--- config.mk ---
export PLATFORM = asap7
export DESIGN_NAME = multicycle_control
export DESIGN_NICKNAME = d
export VERILOG_FILES = /design/src/rtl/multicycle_control.sv
export SDC_FILE = /design/constraint.sdc
export NUM_CORES = 1
export LEC_CHECK = 0
export BUFFER_PORTS_ARGS = -buffer_cell BUFx2_ASAP7_75t_R
export CORE_UTILIZATION = 27
export CORNER = BC
export DETAILED_ROUTE_END_ITERATION = 6
export PLACE_DENSITY = 0.61
export SYNTH_ARGS = -nofsm -noshare
export SYNTH_HDL_FRONTEND = slang
export SYNTH_SLANG_ARGS = --single-unit
--- constraint.sdc ---
# times in ps, capacitances in fF
create_clock -name clk -period 160 [get_ports clk]
set_clock_uncertainty 15 [all_clocks]
set_input_delay 8 -clock clk [delete_from_list [all_inputs] [get_ports clk]]
set_output_delay 8 -clock clk [all_outputs]
set_load 2 [all_outputs]
--- src/rtl/multicycle_control.sv ---
// Control FSM for a multicycle ARM-style datapath. It decodes the instruction register,
// sequences fetch/decode/execute/memory/write-back and drives the datapath enables.
module multicycle_control (
    input  logic        clk,
    input  logic        reset,
    input  logic [31:0] instr,
    input  logic        mem_ready,
    input  logic        alu_zero,
    input  logic        alu_neg,
    input  logic        alu_ovf,
    output logic        imem_req,
    output logic        dmem_read,
    output logic        dmem_write,
    output logic        ir_write,
    output logic        pc_write,
    output logic        reg_write,
    output logic        flag_write,
    output logic        pc_src,
    output logic        alu_src,
    output logic        mem_to_reg,
    output logic [1:0]  alu_op,
    output logic [2:0]  ext_sel,
    output logic        illegal,
    output logic [2:0]  state
);

    typedef enum logic [2:0] {
        S_BOOT   = 3'd0,
        S_FETCH  = 3'd1,
        S_DECODE = 3'd2,
        S_EXEC   = 3'd3,
        S_MEM    = 3'd4,
        S_WB     = 3'd5
    } state_t;

    typedef enum logic [3:0] {
        C_NONE = 4'd0,
        C_ADDS = 4'd1,
        C_SUBS = 4'd2,
        C_LDUR = 4'd3,
        C_STUR = 4'd4,
        C_ADDI = 4'd5,
        C_B    = 4'd6,
        C_CBZ  = 4'd7,
        C_BLT  = 4'd8
    } class_t;

    localparam logic [1:0] ALU_ADD  = 2'b00;
    localparam logic [1:0] ALU_SUB  = 2'b01;
    localparam logic [1:0] ALU_PASS = 2'b10;

    state_t state_q;
    class_t class_q;
    logic   n_q;
    logic   v_q;
    class_t dec_class;
    logic   blt_taken;
    logic   unused_instr_bits;

    assign unused_instr_bits = ^instr[20:5];

    always_comb begin
        dec_class = C_NONE;
        if (instr[31:21] == 11'b10101011000) begin
            dec_class = C_ADDS;
        end else if (instr[31:21] == 11'b11101011000) begin
            dec_class = C_SUBS;
        end else if (instr[31:21] == 11'b11111000010) begin
            dec_class = C_LDUR;
        end else if (instr[31:21] == 11'b11111000000) begin
            dec_class = C_STUR;
        end else if (instr[31:22] == 10'b1001000100) begin
            dec_class = C_ADDI;
        end else if (instr[31:26] == 6'b000101) begin
            dec_class = C_B;
        end else if (instr[31:24] == 8'b10110100) begin
            dec_class = C_CBZ;
        end else if (instr[31:24] == 8'b01010100 && instr[4:0] == 5'b01011) begin
            dec_class = C_BLT;
        end
    end

    function automatic logic [2:0] ext_of(input class_t c);
        case (c)
            C_ADDS, C_SUBS: ext_of = 3'd1;
            C_LDUR, C_STUR: ext_of = 3'd2;
            C_CBZ, C_BLT:   ext_of = 3'd3;
            C_B:            ext_of = 3'd4;
            C_ADDI:         ext_of = 3'd5;
            default:        ext_of = 3'd0;
        endcase
    endfunction

    // Signed less-than uses the flags latched by the most recent ADDS/SUBS.
    assign blt_taken = n_q ^ v_q;

    always_ff @(posedge clk or posedge reset) begin
        if (reset) begin
            state_q <= S_BOOT;
            class_q <= C_NONE;
            n_q     <= 1'b0;
            v_q     <= 1'b0;
        end else begin
            if (flag_write) begin
                n_q <= alu_neg;
                v_q <= alu_ovf;
            end
            case (state_q)
                S_BOOT: state_q <= S_FETCH;
                S_FETCH: begin
                    if (mem_ready) begin
                        state_q <= S_DECODE;
                    end
                end
                S_DECODE: begin
                    class_q <= dec_class;
                    state_q <= (dec_class == C_NONE) ? S_FETCH : S_EXEC;
                end
                S_EXEC: begin
                    case (class_q)
                        C_ADDS, C_SUBS, C_ADDI: state_q <= S_WB;
                        C_LDUR, C_STUR:         state_q <= S_MEM;
                        default:                state_q <= S_FETCH;
                    endcase
                end
                S_MEM: begin
                    if (mem_ready) begin
                        state_q <= (class_q == C_LDUR) ? S_WB : S_FETCH;
                    end
                end
                S_WB:    state_q <= S_FETCH;
                default: state_q <= S_BOOT;
            endcase
        end
    end

    always_comb begin
        imem_req   = 1'b0;
        dmem_read  = 1'b0;
        dmem_write = 1'b0;
        ir_write   = 1'b0;
        pc_write   = 1'b0;
        reg_write  = 1'b0;
        flag_write = 1'b0;
        pc_src     = 1'b0;
        alu_src    = 1'b0;
        mem_to_reg = 1'b0;
        alu_op     = ALU_ADD;
        ext_sel    = 3'd0;
        illegal    = 1'b0;
        case (state_q)
            S_FETCH: begin
                imem_req = 1'b1;
                ir_write = mem_ready;
                pc_write = mem_ready;
            end
            S_DECODE: begin
                ext_sel = ext_of(dec_class);
                illegal = (dec_class == C_NONE);
            end
            S_EXEC: begin
                ext_sel = ext_of(class_q);
                case (class_q)
                    C_ADDS: flag_write = 1'b1;
                    C_SUBS: begin
                        alu_op     = ALU_SUB;
                        flag_write = 1'b1;
                    end
                    C_ADDI, C_LDUR, C_STUR: alu_src = 1'b1;
                    C_B: begin
                        pc_write = 1'b1;
                        pc_src   = 1'b1;
                    end
                    C_CBZ: begin
                        alu_op   = ALU_PASS;
                        pc_write = alu_zero;
                        pc_src   = alu_zero;
                    end
                    C_BLT: begin
                        pc_write = blt_taken;
                        pc_src   = blt_taken;
                    end
                    default: ;
                endcase
            end
            S_MEM: begin
                ext_sel    = ext_of(class_q);
                dmem_read  = (class_q == C_LDUR);
                dmem_write = (class_q == C_STUR);
            end
            S_WB: begin
                ext_sel    = ext_of(class_q);
                reg_write  = 1'b1;
                mem_to_reg = (class_q == C_LDUR);
            end
            default: ;
        endcase
    end

    assign state = state_q;

endmodule

# Yosys cells after proc, flatten, opt, wreduce, memory -nomap -nowiden
# Memories as Yosys holds them, arrays and structs flattened.
# Index checks and enable logic that the tools add are counted.
# totals
reg_bits	9
mem_bits_ro	192
output_inout_bits	19
elab_cells	73
mem_count	4
# memory_table
memory	depth	word_bits	read_ports	rd_clocked_by_memory_dff	write_ports	line	text
(no name shown)	16	3	1	0	0	84	case (c)
(no name shown)	16	3	1	0	0	84	
(no name shown)	16	3	1	0	0	84	
(no name shown)	16	3	1	0	0	84	
# op_classes
eq_ne	24
mux	31
n_bitwise	1
n_reduce_logical	9
# ops
cell	n
11-bit == test (second input constant)	4
4-bit two-way mux	8
4-bit by 3-bit == test with 1-bit output (second input constant)	4
3-bit one-hot mux with 5 select lines	1
1-bit two-way mux	12
3-bit one-hot mux with 4 select lines	1
10-bit == test (second input constant)	1
3-bit two-way mux	3
4-bit by 2-bit == test with 1-bit output (second input constant)	2
8-bit by 7-bit == test with 1-bit output (second input constant)	1
8-bit == test (second input constant)	1
3-bit by 2-bit == test with 1-bit output (second input constant)	2
3-bit == test (second input constant)	2
6-bit by 3-bit == test with 1-bit output (second input constant)	1
3-bit one-hot mux with 2 select lines	1
2-bit OR reduction	3
3-bit OR reduction	2
5-bit by 4-bit == test with 1-bit output (second input constant)	1
4-bit by 1-bit == test with 1-bit output (second input constant)	1
4-bit == test (second input constant)	1
4-bit zero test	1
2-bit two-way mux	2
2-bit != test (second input constant)	2
2-bit one-hot mux with 2 select lines	1
other kinds (7)	7

# Longest topological paths before layout
# Gate-level depths: netlist (run 1).
# logic_depth
ltp_word	13
ltp_mapped	6
mapped_depth_nobuf	5

# Worst setup path before layout (run 1)
# No wires, ideal clock.
# synth_timing
path_kind	flip-flop to flip-flop
start	register state_q[2], in the netlist state[2]
end	register class_q[1]
arrival_ps	155.8
path_slack_ps	-16.1
stages_incl_launch_ff	5
period_less_slack_ps	176.1
path_cell_list	DFFASRHQNx1 INVx1 OR3x1 OR3x1 OA22x2
# synth_between
elab_chain_len	1
# synth_rtl
item	line	text
from (decl)	52	state_t state_q;
from (signal assigned)	117	state_q <= (dec_class == C_NONE) ? S_FETCH : S_EXEC;
from (signal assigned)	128	state_q <= (class_q == C_LDUR) ? S_WB : S_FETCH;
3-bit by 2-bit == test with 1-bit output	108	case (state_q)
to (signal assigned)	116	class_q <= dec_class;
to (decl)	53	class_t class_q;
# No other way between the ends.
# A chain may end at the register's enable or synchronous reset.

# Worst setup path after layout (run 1)
# layout_timing
start	register state_q[2], in the netlist state[2]
end	output port ext_sel[0]
# layout_between
elab_chain_len	2
elab_cells_between_ends	5
cone_classes	eq/ne (4); mux (1)
# layout_rtl
item	line	text
3-bit == test / 3-bit by 2-bit == test with 1-bit output (equally long branches)	151	case (state_q)
3-bit one-hot mux with 4 select lines *	151	
to (decl)	22	output logic [2:0] ext_sel,
# Mark *: on every way between the ends. The rest lies on a longest branch, timed or not.

==> results.sh, run 1 <==
export IMPL_synth_simple_area_share_pct=44.1
export IMPL_timing_rr_start="state[1]"
export IMPL_ctsLongestPathBuffers=2
export IMPL_grt_first_pass_wirelength_um=719
export IMPL_failed_checks="negative setup slack"
export IMPL_hold_ws_ps=1.96
export IMPL_antennaDiodeCount=0
export IMPL_gp_congestion=0.538
export IMPL_vias_per_cell=5.67
export IMPL_clk_latency_ps=29
export IMPL_fp_coreArea_um2=55.1
export IMPL_path_clk_slew_ps=14
export IMPL_synth_ff_latch_count=9
export IMPL_netlist_instances=140
export IMPL_tightest_slew_ps=38.4
export IMPL_ios=57
export IMPL_internal_power_w=0.000713
export IMPL_track_usage_pct=5.95
export IMPL_synthDominantCellAreaShare_pct=21.8
export IMPL_synth_compound_area_share_pct=22.3
export IMPL_post_route_min_period_ps=204
export IMPL_cp_num_buf_inv=2
export IMPL_cts_tree="built"
export IMPL_rsz0062_at_grt="yes"
export IMPL_ir_worst_vdd_mv=7.55
export IMPL_drc=0
export IMPL_yosysSeqAreaShare_pct=21.8
export IMPL_wl_per_cell_um=1.45
export IMPL_seqPwrFrac_pct=14.0
export IMPL_cp_depth=5
export IMPL_clkSinkCount=9
export IMPL_synth_xor_area_share_pct=3.08
export IMPL_slowest_delay_ps=49
export IMPL_critPathKind="register to output pin"
export IMPL_min_to="v_q"
export IMPL_layout_setup_ws_ps=-43.7
export IMPL_crit_path_frequent_cell="BUFx3"
export IMPL_start_util_pct=28.4
export IMPL_gr_total_overflow=0
export IMPL_setup_viol=26
export IMPL_syn_area_um2=15.6
export IMPL_synth_comb_area_leader="simple AND/OR/NAND/NOR gates"
export IMPL_p_leak_nw=20.7
export IMPL_reg2reg_slack_ps=-31
export IMPL_numCtsBuffers=3
export IMPL_drive_above_1_share_pct=64.3
export IMPL_cp_data_arrival_time_ps=181
export IMPL_htreeDepth=1
export IMPL_max_cap_viol_count=0
export IMPL_cp_top_family="simple AND/OR/NAND/NOR gates"
export IMPL_fp_row_count=27
export IMPL_finalMaxSlewViolations=0
export IMPL_chipWidth_um=9.61
export IMPL_yosysTopAreaCell="DFFASRHQNx1"
export IMPL_worstRegToRegCells=7
export IMPL_fmax_mhz=4910
export IMPL_critPathMaxFanout=3
export IMPL_die_area_um2=92.3
export IMPL_dp_hpwl_um=352
export IMPL_final_core_util_pct=51.0
export IMPL_startpoint_type="register"
export IMPL_pwr_share_clk_pct=5.8
export IMPL_cts_root_buffer="BUFx2"
export IMPL_slew_headroom_pct=88.0
export IMPL_hold_path_class="primary input to register"
export IMPL_grt_pass1_vias=1704
export IMPL_cp_slowest_cell="DFFASRHQNx1"
export IMPL_outcome="finished with violations"
export IMPL_fin_crit_sh_pct=127
export IMPL_dr_pass1_iters=3
export IMPL_critPathCaptureType="output pin"
export IMPL_synth_warnings=1
export IMPL_totalWireLength_um=443
export IMPL_die_y_um=9.61
export IMPL_p_sw_w=0.000416
export IMPL_drt_iter0_markers=38
export IMPL_ant_nets=0
export IMPL_num_vias=1736
export IMPL_area_delta_synth_final_pct=79.7
export IMPL_final_common_cell="BUFx3"
export IMPL_syn_avg_cell_area_um2=0.112
export IMPL_combPwrFrac_pct=80.3
export IMPL_final_cell_mix="55 x BUFx3, 37 x BUFx2, 18 x INVx1"
export IMPL_min_from="alu_ovf"
export IMPL_hold_depth=4
export IMPL_grt_max_degree=10
export IMPL_tns_ps=-717
export IMPL_io_buffers=40
export IMPL_p_sw_share_pct=36.8
export IMPL_crit_required_ps=137
export IMPL_regToRegEndpoint="state[1]"
export IMPL_crit_path_cell_trace="BUFx3 -> AND3x2 -> AND4x2 -> AO221x2 -> BUFx3"
export IMPL_powerDensity_nw_per_um2=40200
export IMPL_fin_nets=291
export IMPL_netlist_top_cells_area="DFFASRHQNx1 22%, AND3x1 10%, AND2x2 6.7%"
export IMPL_synthAdderAreaFrac_pct=0
export IMPL_finalHoldViolCount=0
export IMPL_yosysUniqueCellTypes=35
metrics by stage:
step                      cells  cell area, um^2  setup slack [ps]  total power, W
final                       306             28.1             -43.7         0.00113
after detailed placement    273             23.7             -24.3        0.000789
after global routing        306             28.1             -47.6         0.00116
after floorplan             148             16.2             -8.90        0.000595
after global placement      273             23.7             -21.4        0.000785
after CTS                   299             26.8             -43.3         0.00103
cells by family after synthesis:
kind of cell | after synthesis
compound gates | 30
simple gates | 71
buf+inv | 26
other cells | 1
flops | 9
xor+xnor | 3
synth_stat cells:
cell,n
AND5x1,2
AND3x1,18
NOR3x1,1
BUFx3,1
OR5x1,1
AND4x1,9
NOR2x1,3
INVx3,1
OR4x1,2
INVx1,20
AO221x2,1
OA31x2,2
OR2x2,2
INVx2,1
OA22x2,1
AO32x1,4
AO221x1,1
AND2x2,12
BUFx2,3
AND4x2,2
AND2x4,1
OA21x2,10
NAND3x1,2
AOI21x1,2
XOR2x2,3
OR4x2,1
TIEHIx1,1
OAI21x1,1
NAND2x1,5
OR3x2,1
DFFASRHQNx1,9
OA211x2,2
OR3x1,5
AND3x2,4
AO21x1,6
sequential cells by signal (all words and copies together), names as in the netlist:
name / cells
state: 3
n_q: 1
v_q: 1
class_q: 4
area by class of cell:
class | instances | area, um^2
Tie cell | 9 | 0.394
Multi-Input combinational cell | 104 | 11.8
Timing Repair Buffer | 104 | 9.55
Inverter | 22 | 1.05
Tap cell | 54 | 1.57
Fill cell | 324 | 27.0
Sequential cell | 9 | 3.41
Clock buffer | 4 | 0.292
worst max-delay path by stage:
stage / from / endpoint / slack, ps
floorplan: state[0] / n_q / -9
global placement: instr[25] / ext_sel[0] / -21
detailed placement: instr[25] / ext_sel[0] / -24
CTS: state[2] / ext_sel[0] / -43
global route: state[2] / illegal / -48
finish: state[2] / ext_sel[0] / -44
per-layer routing:
layer | vias to the layer above | routed length, um | global-route usage (%)
M1 | 721 | - | -
M2 | 919 | 164 | 12.4
M3 | 84 | 219 | 12.6
M4 | 12 | 50 | 2.69
M5 | 0 | 8 | 0.953
M6 | 0 | 0 | 0
M7 | - | 0 | 0
power groups by stage:
stage               clock [W]  sequential, W  combinational, W
global placement            0       0.000161          0.000624
global route        0.0000677       0.000159          0.000934
finish              0.0000650       0.000158          0.000907
floorplan                   0       0.000155          0.000440
detailed placement          0       0.000162          0.000627
CTS                 0.0000655       0.000154          0.000808
worst register-to-register path: cells and delay by family (launching register included):
kind | cells | stage delay (ps)
AND/OR/NAND/NOR | 1 | 21
buffers and inverters | 3 | 49
flip-flops | 1 | 49
AO/OA/AOI/OAI | 3 | 46
timing repair:
item                                    CTS  global route
hold endpoints to repair                 12             0
pin swaps                                 9            16
gates resized for setup                  32            15
hold buffers                              8             0
endpoints found under the setup margin   24            25
setup buffers                            15             8
Note: power is estimated with default switching activity, not from simulation.
==> run 2, diff against run 1 <==
Settings changed: CORE_ASPECT_RATIO set to 1.2, TNS_END_PERCENT set to 5.
==> results.sh, run 2 (synthesis gave the netlist of run 1 again) <==
export IMPL_drt_iter0_markers=26
export IMPL_rsz0062_at_grt="yes"
export IMPL_power_total_w=0.000902
export IMPL_layout_setup_ws_ps=-43.7
export IMPL_die_y_um=10.3
export IMPL_slew_headroom_pct=85.6
export IMPL_failed_checks="negative setup slack"
export IMPL_fin_nets=275
export IMPL_setup_viol=25
export IMPL_outcome="finished with violations"
export IMPL_ant_nets=0
export IMPL_critPathKind="register to output pin"
export IMPL_grt_first_pass_wirelength_um=695
export IMPL_drive_above_1_share_pct=60.2
export IMPL_largest_register="class_q"
export IMPL_ios=57
export IMPL_fmax_mhz=4910
export IMPL_cp_data_arrival_time_ps=181
export IMPL_track_usage_pct=5.79
export IMPL_grt_pass1_vias=1584
export IMPL_crit_required_ps=137
export IMPL_path_clk_slew_ps=14
export IMPL_cts_root_buffer="BUFx2"
export IMPL_final_core_util_pct=45.4
export IMPL_gp_congestion=0.525
export IMPL_start_util_pct=27.9
export IMPL_clk_latency_ps=29
export IMPL_fin_crit_sh_pct=127
export IMPL_numCtsBuffers=3
export IMPL_cts_tree="built"
export IMPL_vias_per_cell=5.52
export IMPL_finalMaxSlewViolations=0
export IMPL_area_delta_synth_final_pct=62.8
export IMPL_fillCellCount=318
export IMPL_largest_reg_flops=4
export IMPL_io_buffers=40
export IMPL_totalWireLength_um=419
export IMPL_clkSinkCount=9
export IMPL_antennaDiodeCount=0
export IMPL_fp_coreArea_um2=56.0
export IMPL_dp_hpwl_um=356
export IMPL_p_leak_nw=17.0
export IMPL_drc=0
export IMPL_hold_path_class="primary input to register"
export IMPL_critPathMaxFanout=6
export IMPL_startpoint_type="register"
export IMPL_post_route_min_period_ps=204
export IMPL_fp_row_count=30
export IMPL_wl_per_cell_um=1.42
export IMPL_final_cell_mix="46 x BUFx2, 42 x BUFx3, 18 x INVx1"
export IMPL_ir_worst_vdd_mv=6.00
export IMPL_final_common_cell="BUFx2"
export IMPL_htreeDepth=1
export IMPL_finalHoldViolCount=0
export IMPL_max_cap_viol_count=0
export IMPL_chipWidth_um=8.95
export IMPL_gr_total_overflow=0
export IMPL_grt_max_degree=10
export IMPL_tightest_slew_ps=46.0
export IMPL_dr_pass1_iters=3
export IMPL_critPathCaptureType="output pin"
export IMPL_die_area_um2=92.4
export IMPL_num_vias=1635
export IMPL_ctsLongestPathBuffers=2
export IMPL_powerDensity_nw_per_um2=35500
-- run 2: cell types whose count changed in the layout (fill, tap and decap cells not counted), moves of 4 or more --
cell	previous run	this run
BUFx3	55	42
BUFx6f	16	4
BUFx2	37	46
AND2x2	8	12
AND2x4	5	1
-- run 2: worst paths after layout --
path                       cells after the start  slack, ps  startpoint    endpoint
min in group asynchronous                      5          2       reset         n_q
setup reg to reg                               5        -16  class_q[0]    state[0]
setup / recovery                               5        -44  class_q[3]  ext_sel[0]
hold reg to reg                                2         35         v_q         v_q
max in group asynchronous                      5        114       reset    state[0]
hold / removal                                 4          2     alu_neg         n_q
-- run 2: area by class of cell --
class / instances / area, um^2 / area share (%)
multi-input cells: 104 / 11.2 / 44.2
inverters: 22 / 1.04 / 4.07
flip-flops and latches: 9 / 3.41 / 13.4
well taps: 60 / 1.75 / 6.88
repair buffers: 88 / 7.32 / 28.8
tie cells: 9 / 0.394 / 1.55
clock buffers: 4 / 0.292 / 1.15
-- run 2: critical path, cell delays in order, from the launching register on --
cell,delay (ps)
DFFASRHQNx1,55
XOR2x2,27
AND3x1,12
OA21x2,17
AO221x2,25
BUFx3,14
-- run 2: what timing repair did --
action                                  4_1_cts  5_1_grt
resized for setup                            11        1
cloned                                        0        0
hold endpoints to repair                     12        0
pin swaps                                     5        3
setup buffers                                 4        0
hold buffers                                  8        0
endpoints found under the setup margin       25       25
-- run 2: power by group --
group	total [W]	switching, W	internal [W]
Clock	0.0000644	0.0000314	0.0000331
Sequential	0.000165	0.0000377	0.000127
Combinational	0.000673	0.000284	0.000389
-- run 2: metal layers --
| layer | global-route usage (%) | wire length, um | vias up |
|---|---|---|---|
| M4 | 3.06 | 55 | 13 |
| M6 | 0 | 0 | 0 |
| M7 | 0 | 0 | - |
| M1 | - | - | 689 |
| M3 | 11.6 | 199 | 92 |
| M5 | 1.31 | 9 | 0 |
| M2 | 12.3 | 155 | 841 |
-- run 2: through the flow --
stage          setup TNS, ps  setup slack [ps]  hold slack (ps)  instances  cell area (um^2)
2_1_floorplan          -56.8             -8.90            -9.86        148              16.1
3_3_place_gp            -205             -21.4             4.93        280              23.7
3_5_place_dp            -207             -22.3             5.08        280              23.7
4_1_cts                 -595             -43.6             1.23        296              25.4
5_1_grt                 -715             -49.4            0.877        296              25.4
6_report                -598             -43.7             1.80        296              25.4
==> run 3, diff against run 2 <==
Settings changed: PLACE_DENSITY 0.61 to 0.59.
Clock period 160 ps to 193 ps, I/O delays scaled along.
==> results.sh, run 3 (synthesis gave the netlist of run 1 again) <==
export IMPL_outcome="finished with violations"
export IMPL_failed_checks="negative setup slack"
export IMPL_highest_layer="M5"
export IMPL_largest_register="class_q"
export IMPL_final_area_um2=23.0
export IMPL_area_delta_synth_final_pct=47.3
export IMPL_wl_per_cell_um=1.42
export IMPL_drt_iter0_markers=17
export IMPL_crit_required_ps=168
export IMPL_gr_total_overflow=0
export IMPL_cp_data_arrival_time_ps=183
export IMPL_num_vias=1559
export IMPL_post_route_min_period_ps=208
export IMPL_critPathKind="register to output pin"
export IMPL_ios=57
export IMPL_numCtsBuffers=3
export IMPL_fin_crit_sh_pct=108
export IMPL_hold_ws_ps=0.642
export IMPL_die_area_um2=92.4
export IMPL_cts_tree="built"
export IMPL_path_clk_slew_ps=14
export IMPL_ctsLongestPathBuffers=2
export IMPL_placed_cell_area_um2=21.4
export IMPL_tightest_slew_ps=58.0
export IMPL_ant_nets=0
export IMPL_fmax_mhz=4820
export IMPL_grt_first_pass_wirelength_um=641
export IMPL_clk_latency_ps=29
export IMPL_drc=0
export IMPL_gp_congestion=0.521
export IMPL_max_cap_viol_count=0
export IMPL_totalWireLength_um=386
export IMPL_final_common_cell="BUFx2"
export IMPL_die_y_um=10.3
export IMPL_largest_reg_flops=4
export IMPL_finalMaxSlewViolations=0
export IMPL_p_leak_nw=14.8
export IMPL_startpoint_type="register"
export IMPL_dr_pass1_iters=2
export IMPL_critPathMaxFanout=4
export IMPL_fin_nets=250
export IMPL_m3_length_um=177
export IMPL_antennaDiodeCount=0
export IMPL_fp_row_count=30
export IMPL_drive_above_1_share_pct=55.0
export IMPL_grt_pass1_vias=1517
export IMPL_ir_worst_vdd_mv=4.93
export IMPL_rsz0062_at_grt="yes"
export IMPL_clkSinkCount=9
export IMPL_io_buffers=40
export IMPL_critPathCaptureType="output pin"
export IMPL_htreeDepth=1
export IMPL_chipWidth_um=8.95
export IMPL_start_util_pct=27.9
export IMPL_fp_coreArea_um2=56.0
export IMPL_final_cell_mix="47 x BUFx2, 18 x INVx1, 18 x BUFx3"
export IMPL_grt_max_degree=10
export IMPL_setup_viol=12
export IMPL_cts_root_buffer="BUFx2"
export IMPL_layout_setup_ws_ps=-14.5
export IMPL_wl_m4_um=50
export IMPL_hold_path_class="primary input to asynchronous set/reset pin"
export IMPL_vias_per_cell=5.75
export IMPL_track_usage_pct=5.23
export IMPL_dp_hpwl_um=325
export IMPL_slew_headroom_pct=81.9
export IMPL_finalHoldViolCount=0
export IMPL_wl_m2_um=150
export IMPL_powerDensity_nw_per_um2=29800
-- run 3: changes by cell type in the layout (fill, tap and decap cells not counted) --
cell	before	now
AND2x2	12	10
AND2x4	1	3
AND3x2	4	6
AND3x4	2	0
BUFx2	46	47
BUFx3	42	18
BUFx6f	4	2
OR3x1	4	5
OR3x2	2	1
-- run 3: worst paths after layout --
kind	startpoint	end	slack [ps]	depth (start not counted)
max in group asynchronous	reset	state[0]	151	4
worst max-delay path	state[0]	ext_sel[0]	-15	6
worst min register to register	v_q	v_q	35	2
min in group clk	instr[3]	class_q[3]	3	4
worst max register to register	state[0]	n_q	16	6
worst min-delay path	reset	v_q	0.6	4
-- run 3: area by class of cell --
cell class | instances | area (um^2)
repair buffers | 63 | 5.00
well taps | 60 | 1.75
fillers | 325 | 33.0
multi-input cells | 104 | 11.1
clock buffers | 4 | 0.292
flip-flops and latches | 9 | 3.41
tie cells | 9 | 0.394
inverters | 22 | 1.04
-- run 3: power breakdown --
group / leakage, nW / internal [W] / switching [W]
registers: 1.02 / 0.000106 / 0.0000265
logic: 13.7 / 0.000276 / 0.000224
clock network: 0.174 / 0.0000274 / 0.0000261
total: 14.8 / 0.000409 / 0.000276
-- run 3: timing repair --
| action | in CTS | in global routing |
|---|---|---|
| hold buffers | 7 | 0 |
| pin swaps | 3 | 1 |
| gates resized for setup | 8 | 3 |
| endpoints found under the setup margin | 13 | 14 |
| setup buffers | 5 | 0 |
| hold endpoints to repair | 12 | 0 |
-- run 3: critical path: stages (launching register included) --
cell and delay (ps):
DFFASRHQNx1 52, INVx2 11, AND3x2 16, AO21x1 19
OA21x2 15, AO221x2 25, BUFx3 14
-- run 3: layer usage --
metal,track usage (%),up-vias
M1,-,639
M2,11.0,826
M3,10.2,82
M4,2.97,12
M5,1.31,0
M6,0,0
M7,0,-
-- run 3: metrics by stage --
stage | total power [W] | setup slack (ps) | util, % | setup TNS (ps) | cells
after floorplan | 0.000474 | 16.9 | - | 0 | 148
after global placement | 0.000594 | 5.20 | 38.2 | 0 | 255
after detailed placement | 0.000594 | 5.12 | 38.2 | 0 | 255
after CTS | 0.000679 | -14.7 | 40.8 | -88.9 | 271
after global routing | 0.000713 | -20.7 | 41.1 | -162 | 271
final | 0.000685 | -14.5 | 41.1 | -91.3 | 271
